[src/rtl/updown_sequencer_pkg.sv]
// Shared constants and types for the up/down counter control front-end.
// State and direction encodings stay plain 1-bit constants so older code that compares raw bits keeps working.
package updown_sequencer_pkg;

  localparam logic ST_STOP  = 1'b0;
  localparam logic ST_RUN   = 1'b1;

  localparam logic DIR_UP   = 1'b1;
  localparam logic DIR_DOWN = 1'b0;

  localparam int TICK_DIV_DEF  = 50_000_000;
  localparam int DB_CYCLES_DEF = 500_000;

  // One-cycle press pulses, one per debounced button.
  typedef struct packed {
    logic run;
    logic dir;
    logic step;
    logic clr;
  } btn_press_t;

endpackage

[src/rtl/updown_sequencer_btn_debounce.sv]
// Button input conditioner: 2-FF synchronizer, stability-counter debouncer and rising-edge press pulse.
// Raw press to press pulse takes 2 + DB_CYCLES + 1 cycles.
module btn_debounce #(
  parameter int DB_CYCLES = 500_000
) (
  input  logic CLK,
  input  logic RESET,
  input  logic btn,
  output logic press
);

  localparam int CW = $clog2(DB_CYCLES + 1);
  localparam logic [CW-1:0] CNT_LAST = CW'(DB_CYCLES - 1);

  logic          sync1;
  logic          sync2;
  logic          level;
  logic          level_d;
  logic [CW-1:0] cnt;

  // NOTE: all state is assigned with <= so every register samples pre-edge values; blocking here would collapse the synchronizer chain.
  always_ff @(posedge CLK) begin
    if (RESET) begin
      sync1   <= 1'b0;
      sync2   <= 1'b0;
      level   <= 1'b0;
      level_d <= 1'b0;
      cnt     <= '0;
      press   <= 1'b0;
    end else begin
      sync1   <= btn;
      sync2   <= sync1;
      level_d <= level;
      press   <= level & ~level_d;
      // Any cycle where the input agrees with the accepted level restarts the count.
      if (sync2 != level) begin
        if (cnt == CNT_LAST) begin
          level <= sync2;
          cnt   <= '0;
        end else begin
          cnt <= cnt + 1'b1;
        end
      end else begin
        cnt <= '0;
      end
    end
  end

endmodule

[src/rtl/updown_sequencer.sv]
// STOP/RUN sequencer for the 4-bit up/down counter: debounced buttons in,
// registered STEP/CLR strobes and DIR/RUNNING levels out.
module updown_sequencer
  import updown_sequencer_pkg::*;
#(
  parameter int TICK_DIV  = TICK_DIV_DEF,
  parameter int DB_CYCLES = DB_CYCLES_DEF
) (
  input  logic CLK,
  input  logic RESET,
  input  logic BTN_RUN,
  input  logic BTN_DIR,
  input  logic BTN_STEP,
  input  logic BTN_CLR,
  output logic STEP,
  output logic DIR,
  output logic CLR,
  output logic RUNNING
);

  localparam int PW = $clog2(TICK_DIV);
  localparam logic [PW-1:0] PRESC_LAST = PW'(TICK_DIV - 1);

  btn_press_t    press;
  logic          state,   state_n;
  logic [PW-1:0] presc,   presc_n;
  logic          step_r,  step_n;
  logic          dir_r,   dir_n;
  logic          clr_r,   clr_n;

  btn_debounce #(.DB_CYCLES(DB_CYCLES)) u_db_run  (.CLK(CLK), .RESET(RESET), .btn(BTN_RUN),  .press(press.run));
  btn_debounce #(.DB_CYCLES(DB_CYCLES)) u_db_dir  (.CLK(CLK), .RESET(RESET), .btn(BTN_DIR),  .press(press.dir));
  btn_debounce #(.DB_CYCLES(DB_CYCLES)) u_db_step (.CLK(CLK), .RESET(RESET), .btn(BTN_STEP), .press(press.step));
  btn_debounce #(.DB_CYCLES(DB_CYCLES)) u_db_clr  (.CLK(CLK), .RESET(RESET), .btn(BTN_CLR),  .press(press.clr));

  // NOTE: every signal driven here gets a default first, so no path leaves one unassigned and no latch is inferred.
  always_comb begin
    state_n = state;
    presc_n = presc;
    step_n  = 1'b0;
    dir_n   = press.dir ? ~dir_r : dir_r;
    clr_n   = press.clr;

    if (press.run) begin
      // A run press wins over both a manual step and a due auto-step.
      state_n = (state == ST_STOP) ? ST_RUN : ST_STOP;
      presc_n = '0;
    end else if (state == ST_RUN) begin
      if (presc == PRESC_LAST) begin
        presc_n = '0;
        step_n  = 1'b1;
      end else begin
        presc_n = presc + 1'b1;
      end
    end else begin
      step_n = press.step;
    end

    if (press.clr) begin
      step_n = 1'b0;
    end
  end

  always_ff @(posedge CLK) begin
    if (RESET) begin
      state  <= ST_STOP;
      presc  <= '0;
      step_r <= 1'b0;
      dir_r  <= DIR_UP;
      clr_r  <= 1'b0;
    end else begin
      state  <= state_n;
      presc  <= presc_n;
      step_r <= step_n;
      dir_r  <= dir_n;
      clr_r  <= clr_n;
    end
  end

  assign STEP    = step_r;
  assign DIR     = dir_r;
  assign CLR     = clr_r;
  assign RUNNING = (state == ST_RUN);

endmodule

[config.mk]
export PLATFORM = asap7
export DESIGN_NAME = updown_sequencer
export DESIGN_NICKNAME = d
export VERILOG_FILES = /design/src/rtl/updown_sequencer_pkg.sv /design/src/rtl/updown_sequencer_btn_debounce.sv /design/src/rtl/updown_sequencer.sv
export SDC_FILE = /design/constraint.sdc
export NUM_CORES = 1
export LEC_CHECK = 0
export BUFFER_PORTS_ARGS = -buffer_cell BUFx2_ASAP7_75t_R
export CAP_MARGIN = 5
export CORE_ASPECT_RATIO = 0.6
export CORE_UTILIZATION = 50
export CORNER = TC
export CTS_CLUSTER_SIZE = 8
export DETAILED_ROUTE_END_ITERATION = 10
export GPL_TIMING_DRIVEN = 0
export HOLD_SLACK_MARGIN = 5.0
export MAX_ROUTING_LAYER = M5
export PLACE_DENSITY_LB_ADDON = 0.25
export RECOVER_POWER = 100
export SLEW_MARGIN = 0
export SYNTH_ARGS = -nofsm -noshare
export SYNTH_HDL_FRONTEND = slang
export SYNTH_SLANG_ARGS = --single-unit
[constraint.sdc]
# times in ps, capacitances in fF
create_clock -name CLK -period 875 [get_ports CLK]
set_clock_uncertainty 5 [all_clocks]
set_input_delay 43.75 -clock CLK [delete_from_list [all_inputs] [get_ports CLK]]
set_output_delay 43.75 -clock CLK [all_outputs]
set_load 5 [all_outputs]
[Word-level counts from Yosys, hierarchy flattened]
Cells that the tools add are included.
Storage, ports and cells
  bits in read-only memories: 0
  memory bits (writable): 0
  input port bits: 6
  register bits: 126
  memories kept: 0
  latch bits: 0
Operators by class
  $add $sub $neg: 5
  reduce and logical (&&, ||, !) cells: 10
  divide/modulo/power cells: 0
  shift-type cells: 0
  bitwise operators: 13
  mux-type cells: 4
  $mul: 0
  order comparisons: 0
  equality and inequality tests: 9
Operator list (number)
  $add 19x1->19 const B: 4
  $eq 19x19->1 const B: 4
  $add 26x1->26 const B: 1
  $eq 26x26->1 const B: 1
  $mux 26: 1
  $reduce_or 3->1: 5
  $not 1->1: 9
  $reduce_and 2->1: 4
  $and 1x1->1: 4
  $ne 1x1->1: 4
  $mux 1: 3
  $reduce_or 2->1: 1

[Longest topological paths before layout]
Gate-level depths: netlist of run 1.
  depth in word-level cells: 3
  depth in mapped cells: 7

[Cells and area by module]
A second synthesis of run 1 with hierarchy kept.
Second synthesis, totals
  cells, all modules: 558
  area, all modules: 80.234 um^2
Modules (own cells, without submodules)
  btn_debounce: cells an instance 105, times used 4, sequential area each 6.998 um^2, area an instance 15.294 um^2
  updown_sequencer: cells an instance 138, times used 1, sequential area each 8.748 um^2, area an instance 19.056 um^2

[Least setup slack after synthesis of run 1]
Ideal clock, no wire load.
  path type: register -> register
  start point: register u_db_dir.cnt[0]
  end point: register u_db_dir.cnt[15]
  cell stages (with the launch flop): 6
  required time: 852.7 ps
  setup time: 17.3 ps
  data arrival time: 309.2 ps
  path slack: 543.4 ps
  cell sequence: DFFHQNx1 > OR5x1 > OR5x1 > OR5x1 > XOR2x2 > AND2x2
Between the ends
  word-level cells in the longest chain between the ends: 2
  elaborated cells on any way between the ends: 3
  those cells by class: 1 x add/sub; 1 x eq/ne; 1 x reduce/logical
Ends and longest elaborated chain
  start, declared: RTL line updown_sequencer_btn_debounce.sv:19  | logic [CW-1:0] cnt;
  start signal, assigned: RTL line updown_sequencer_btn_debounce.sv:41  | cnt <= cnt + 1'b1;
  parallel branches: the longest is 2 deep, another holds $add 19x1->19
Several ways; the timed one is not identified.
A chain may end at the register's enable or synchronous reset.

[Worst setup path in the final report of run 1]
Ends and elaborated chain as after synthesis.

==> flow_summary.yaml, run 1 <==
run_status:
  outcome: "finished, final reports clean"
floorplanning:
  io_pins: 10
  die-area_sq_um: 205
  start_util_pct: 51.8
  fp.dieH_microns: 11.5
  row_count: 34
  die_x_microns: 17.8
  core_area_sq_um: 145
clocking:
  clk_pin_slew_ps: 16
  cts_tree: "done"
  clk_latency_ps: 83
  cts-buffers-inserted: 17
  clockBufferDepth: 2
  clock_sinks: 126
  cts_max_level: 4
  root_buffer: "BUFx4"
  cts_setup_buffers: 0
logic_synthesis:
  synth_warnings: 1
  netlist.area_leader.share_pct: 49.0
  syn-instance-count: 530
  syn_area_sq_um: 75.0
  yosys.area.top_type: "DFFHQNx1"
  yosysSeqAreaShare_pct: 49.0
  ys_types: 20
  ys_ff_latch: 126
  syn_avg_cell_area_sq_um: 0.142
  synth.area.top_cells: "DFFHQNx1, AND3x1, NAND2x1"
  syn_nets: 536
global_routing:
  overflow: 0
  grt_pass1_vias: 4261
  grt_max_degree: 17
  grt_use_total_pct: 8.73
  grt_first_pass_wirelength_mm: 1.84
route:
  drtIter0Drc: 124
  drc: 0
  ant_nets: 0
  wl_per_cell_microns: 1.65
  vias_per_cell: 6.91
  dr.pass1.iters: 4
  vias: 4507
  routed_wl_mm: 1.08
worst_setup_path:
  crit_family: "simple AND/OR/NAND/NOR gates"
  path_depth: 5
  worstReg2RegEnd: "u_db_dir.cnt[15]"
  worst-r2r-cell-count: 5
  crit_buf_inv: 0
  r2r_slack_ps: 528
  cp_slowest_cell: "OR5x1"
  path_max_fanout: 7
  critPathCapture: "u_db_dir.cnt[15]"
  timing.critical_path.from: "u_db_dir.cnt[0]"
  cp.required_ps: 940
  critPathKind: "reg2reg"
  start_kind: "flip-flop"
  cp_common_cell: "OR5x1"
  slowest_delay_ps: 73
  arrival_ps: 412
  endpoint_kind: "flip-flop"
  worstReg2RegStart: "u_db_dir.cnt[0]"
  path_cells: "OR5x1, OR5x1, OR5x1, XOR2x2, AND2x2"
timing:
  fin_crit_sh_pct: 39.7
  setup_slack_ps: 528
  hold_viol_final: 0
  drv_slew: 0
  slew_headroom_pct: 78.8
  fmax_mhz: 2880
  fin_setup_tns_ps: 0
  setup_violations: 0
  worst_pin_slew_ps: 67.8
  rsz0062_at_grt: "false"
  period_needed_ps: 347
placed_design:
  gp_congestion: 0.571
  place.detailed.hpwl_microns: 749
  port_buffers: 9
  pre_cts_ws_ps: 529
layout:
  antennaDiodeCount: 0
  final_layout_size_suffix_gt1_share_pct: 27.1
  layout_common_cells: "DFFHQNx1, AND3x1, NAND2x1"
  final_common_cell: "DFFHQNx1"
  syn_to_final_growth_pct: 12.5
  nets: 577
power:
  cellLeakagePower_nw: 77.7
  cellPowerDensity_nw_per_um2: 4320
  vdd_drop_max_mv: 1.69
job:
  drv_cap: 0
hold_path:
  min_path_type: "in2reg"
-- metrics by stage --
stage	total power [W]	util (%)	instances	hold WS [ps]	instance area, sq um
3_5_place_dp	0.000182	53.6	607	44.2	77.7
6_report	0.000365	58.3	652	19.2	84.4
3_3_place_gp	0.000182	53.6	607	44.1	77.7
5_1_grt	0.000373	58.3	652	17.8	84.4
4_1_cts	0.000366	58.1	648	5.31	84.1
2_1_floorplan	0.000181	-	530	43.9	75.0
-- synthesized netlist by cell type --
library cell,number
AND3x1,82
INVx1,23
BUFx2,12
OR4x1,33
OR2x2,21
AND4x1,7
OA21x2,3
OR5x1,15
OA211x2,4
AOI21x1,1
NOR3x1,1
NOR2x1,12
OR3x1,39
NAND3x1,1
AND2x2,35
NAND2x1,64
DFFHQNx1,126
XOR2x2,26
OAI21x1,22
XNOR2x2,3
-- flip-flops by register name, summed over array words and instances, names as in the netlist, 19 cells and up --
signal,count
u_db_dir.cnt,19
u_db_step.cnt,19
presc,26
u_db_clr.cnt,19
u_db_run.cnt,19
-- routing by layer --
metal,track usage [%],wire length (microns),vias to the layer above
M1,-,-,1930
M2,17.0,523,2407
M3,11.7,471,146
M4,2.70,64,24
M5,1.63,16,0
M6,-,0,0
M7,-,0,-
-- what timing repair did --
action	4_1_cts	5_1_grt
endpoints found under the hold margin	8	4
gates resized for setup	0	0
hold buffers	9	4
-- cell type report --
type,count,area (sq um)
fill,692,60.3
sequential,126,36.7
multi-input combinational,369,36.4
clock buffer,21,4.24
tap,68,1.98
timing repair buffer,22,1.60
clock inverter,11,1.56
inverter,23,1.01
buffer,12,0.875
-- report_power, final --
part | switching (W) | total, W | internal [W]
combinational | 0.00000276 | 0.00000543 | 0.00000263
sequential | 0.000000539 | 0.000172 | 0.000172
clock | 0.0000793 | 0.000187 | 0.000108
total | 0.0000826 | 0.000365 | 0.000282
-- logic make-up after synthesis --
group,after synthesis,synth area share [%]
and+or+nand+nor,310,37.7
DFF,126,49.0
buffers and inverters,35,2.51
AOI/OAI and AO/OA,30,4.61
xor gates and xnor gates,29,6.20
-- tightest hold or removal path, stage by stage --
cell and delay [ps]:
BUFx2 13, BUFx2 19, BUFx2 31, NOR2x1 13
-- worst min path at each step --
stage	start	slack, ps	end	depth (start not counted)
finish	RESET	19	u_db_run.sync2	4
global route	RESET	18	u_db_step.sync2	4
CTS	BTN_RUN	5	u_db_run.sync1	4
detailed placement	u_db_run.sync1	44	u_db_run.sync2	1
global placement	u_db_run.sync1	44	u_db_run.sync2	1
floorplan	u_db_clr.sync1	44	u_db_clr.sync2	1
Power figures use the tool's default switching activity.
==> run 2: changes to the inputs <==
--- a/config.mk
+++ b/config.mk
@@ -5,6 +5,7 @@
 export SDC_FILE = /design/constraint.sdc
 export NUM_CORES = 1
 export LEC_CHECK = 0
+export ABC_AREA = 1
 export BUFFER_PORTS_ARGS = -buffer_cell BUFx2_ASAP7_75t_R
 export CAP_MARGIN = 5
 export CORE_ASPECT_RATIO = 0.6
==> constraint.sdc (replaced) <==
# times in ps, capacitances in fF
create_clock -name CLK -period 350 [get_ports CLK]
set_clock_uncertainty 5 [all_clocks]
set_input_delay 17.5 -clock CLK [delete_from_list [all_inputs] [get_ports CLK]]
set_output_delay 17.5 -clock CLK [all_outputs]
set_load 5 [all_outputs]
==> run 2 against run 1 <==
Core utilization is 3.0 points lower. Flip-flop and latch count unchanged. Combinational power rose to 3.6 times the previous value. Synthesized cell count increased by 46%. Non-clock buffer count increased by 5. Register-to-register slack worse by 480 ps. Clock power grew to 2.6 times the previous value. Global-route usage is 1.1 points higher. Total power rose to 2.6 times the previous value. Count of clock-buffer cells in the layout grew 5. Worst hold slack worse by 7.6 ps. Critical endpoint is now presc[16].
==> flow_summary.yaml, run 2 <==
clocking:
  clockBufferDepth: 2
  cts-buffers-inserted: 17
  clock_sinks: 126
  root_buffer: "BUFx4"
  clk_latency_ps: 86
  cts_tree: "done"
  cts_max_level: 4
  clk_pin_slew_ps: 14
job:
  drv_cap: 0
layout:
  antennaDiodeCount: 0
  layout_common_cells: "NOR2x1, DFFHQNx1, NAND2x1"
  fill_cells: 996
  nets: 829
  largest_reg_flops: 26
  largest-register: "presc"
  final_common_cell: "NOR2x1"
  finalNonFillerCells: 916
  final_layout_size_suffix_gt1_share_pct: 23.7
  syn_to_final_growth_pct: 8.55
  fin_util_pct: 55.3
  fin_area_sq_um: 109
timing:
  hold_viol_final: 0
  drv_slew: 0
  slew_headroom_pct: 66.6
  setup_violations: 0
  fin_crit_sh_pct: 86.7
  fin_setup_tns_ps: 0
  rsz0062_at_grt: "false"
  fmax_mhz: 3300
  period_needed_ps: 303
  worst_pin_slew_ps: 107
logic_synthesis:
  synthFlopType: "DFFHQNx1"
  syn_nets: 781
  syn-instance-count: 775
  synth.area.top_cells: "DFFHQNx1, NOR2x1, NAND2x1"
  syn_area_sq_um: 100
  yosys-top-cells-count: "NOR2x1, DFFHQNx1, NAND2x1"
  synth.most_common_cell: "NOR2x1"
  ys_types: 31
  yosysSeqAreaShare_pct: 36.6
  netlist.area_leader.share_pct: 36.6
  syn_avg_cell_area_sq_um: 0.130
  async_flop_share_pct: 0
  synth_warnings: 1
  ys_ff_latch: 126
  yosys.area.top_type: "DFFHQNx1"
floorplanning:
  fp.dieH_microns: 13.0
  row_count: 40
  core_area_sq_um: 197
  io_pins: 10
  die-area_sq_um: 263
  die_x_microns: 20.3
  start_util_pct: 51.0
worst_setup_path:
  cp_slowest_cell: "NOR2x1"
  arrival_ps: 367
  start_kind: "flip-flop"
  crit_buf_inv: 1
  path_cells: "BUFx2, NOR3x1, NAND3x1, NOR2x1, NAND2x1, AND3x2"
  crit_family: "simple AND/OR/NAND/NOR gates"
  critPathKind: "reg2reg"
  cp.required_ps: 414
  endpoint_kind: "flip-flop"
  slowest_delay_ps: 51
  path_max_fanout: 10
global_routing:
  grt_use_total_pct: 9.87
  overflow: 0
  grt_pass1_vias: 5758
  grt_max_degree: 17
  grt_first_pass_wirelength_mm: 2.61
placed_design:
  post_dp_cell_area_sq_um: 103
  port_buffers: 9
  place.detailed.hpwl_mm: 1.15
  gp_congestion: 0.592
  dp.cells: 864
run_status:
  outcome: "finished, final reports clean"
route:
  dr.pass1.iters: 3
  wl_per_cell_microns: 1.64
  ant_nets: 0
  drc: 0
  vias: 5910
  drtIter0Drc: 85
  vias_per_cell: 6.45
  routed_wl_mm: 1.51
power:
  power_w: 0.000934
  vdd_drop_max_mv: 3.39
  cellPowerDensity_nw_per_um2: 8570
  cellLeakagePower_nw: 95.3
hold_path:
  min_path_type: "in2reg"
-- run 2: worst min-delay path, stage by stage --
cell and delay [ps]:
BUFx2 13, BUFx2 15, BUFx2 18, BUFx2 22, NOR2x1 10, BUFx2 19
-- run 2: worst paths after layout --
| check | start | end | slack (ps) | depth (start not counted) |
|---|---|---|---|---|
| max | RUNNING | presc[16] | 47 | 6 |
| min | RESET | u_db_step.level_d | 12 | 6 |
| max reg2reg | RUNNING | presc[16] | 47 | 6 |
| min reg2reg | u_db_step.sync1 | u_db_step.sync2 | 44 | 1 |
-- run 2: area by class of cell --
cell class	count	area [sq um]	share of cell area [%]
buffer	10	0.962	0.882
clock buffer	26	5.09	4.67
clock inverter	6	0.467	0.428
inverter	104	4.67	4.28
multi-input combinational	535	56.7	52.0
sequential	126	36.7	33.7
tap	80	2.33	2.14
timing repair buffer	29	2.11	1.94
-- run 2: metal layers --
layer / vias to the layer above / GRT usage (%) / wire [microns]
M7: - / - / 0
M1: 2524 / - / -
M2: 3189 / 19.7 / 737
M4: 21 / 2.21 / 80
M6: 0 / - / 0
M5: 0 / 1.55 / 20
M3: 176 / 13.6 / 668
-- run 2: kinds of logic (layout without fill, tap and decap cells) --
| group | count (synthesis) | after routing | share of synthesized area (%) |
|---|---|---|---|
| DFF | 126 | 126 | 36.6 |
| buffers and inverters | 114 | 175 | 5.73 |
| xor gates and xnor gates | 17 | 17 | 2.71 |
| AOI/OAI and AO/OA | 75 | 75 | 8.08 |
| and+or+nand+nor | 443 | 443 | 46.9 |
-- run 2: what timing repair did --
item | CTS | global route
gates resized for setup | 0 | 0
setup buffers | 0 | 0
hold buffers | 20 | 0
endpoints found under the hold margin | 24 | 0
-- run 2: report_power, final --
group	switching (W)	leakage, nW	internal [W]	total, W
clock	0.000179	8.07	0.000305	0.000484
combinational	0.0000115	59.6	0.00000822	0.0000198
sequential	0.00000128	27.6	0.000430	0.000431
-- run 2: stage by stage --
step / setup slack, ps / hold WS, ps
after floorplan: 90.4 / 9.48
after global placement: 70.4 / 37.7
after global routing: 34.6 / 11.5
final: 46.5 / 11.6
after detailed placement: 69.3 / 37.8
after CTS: 67.8 / 15.9
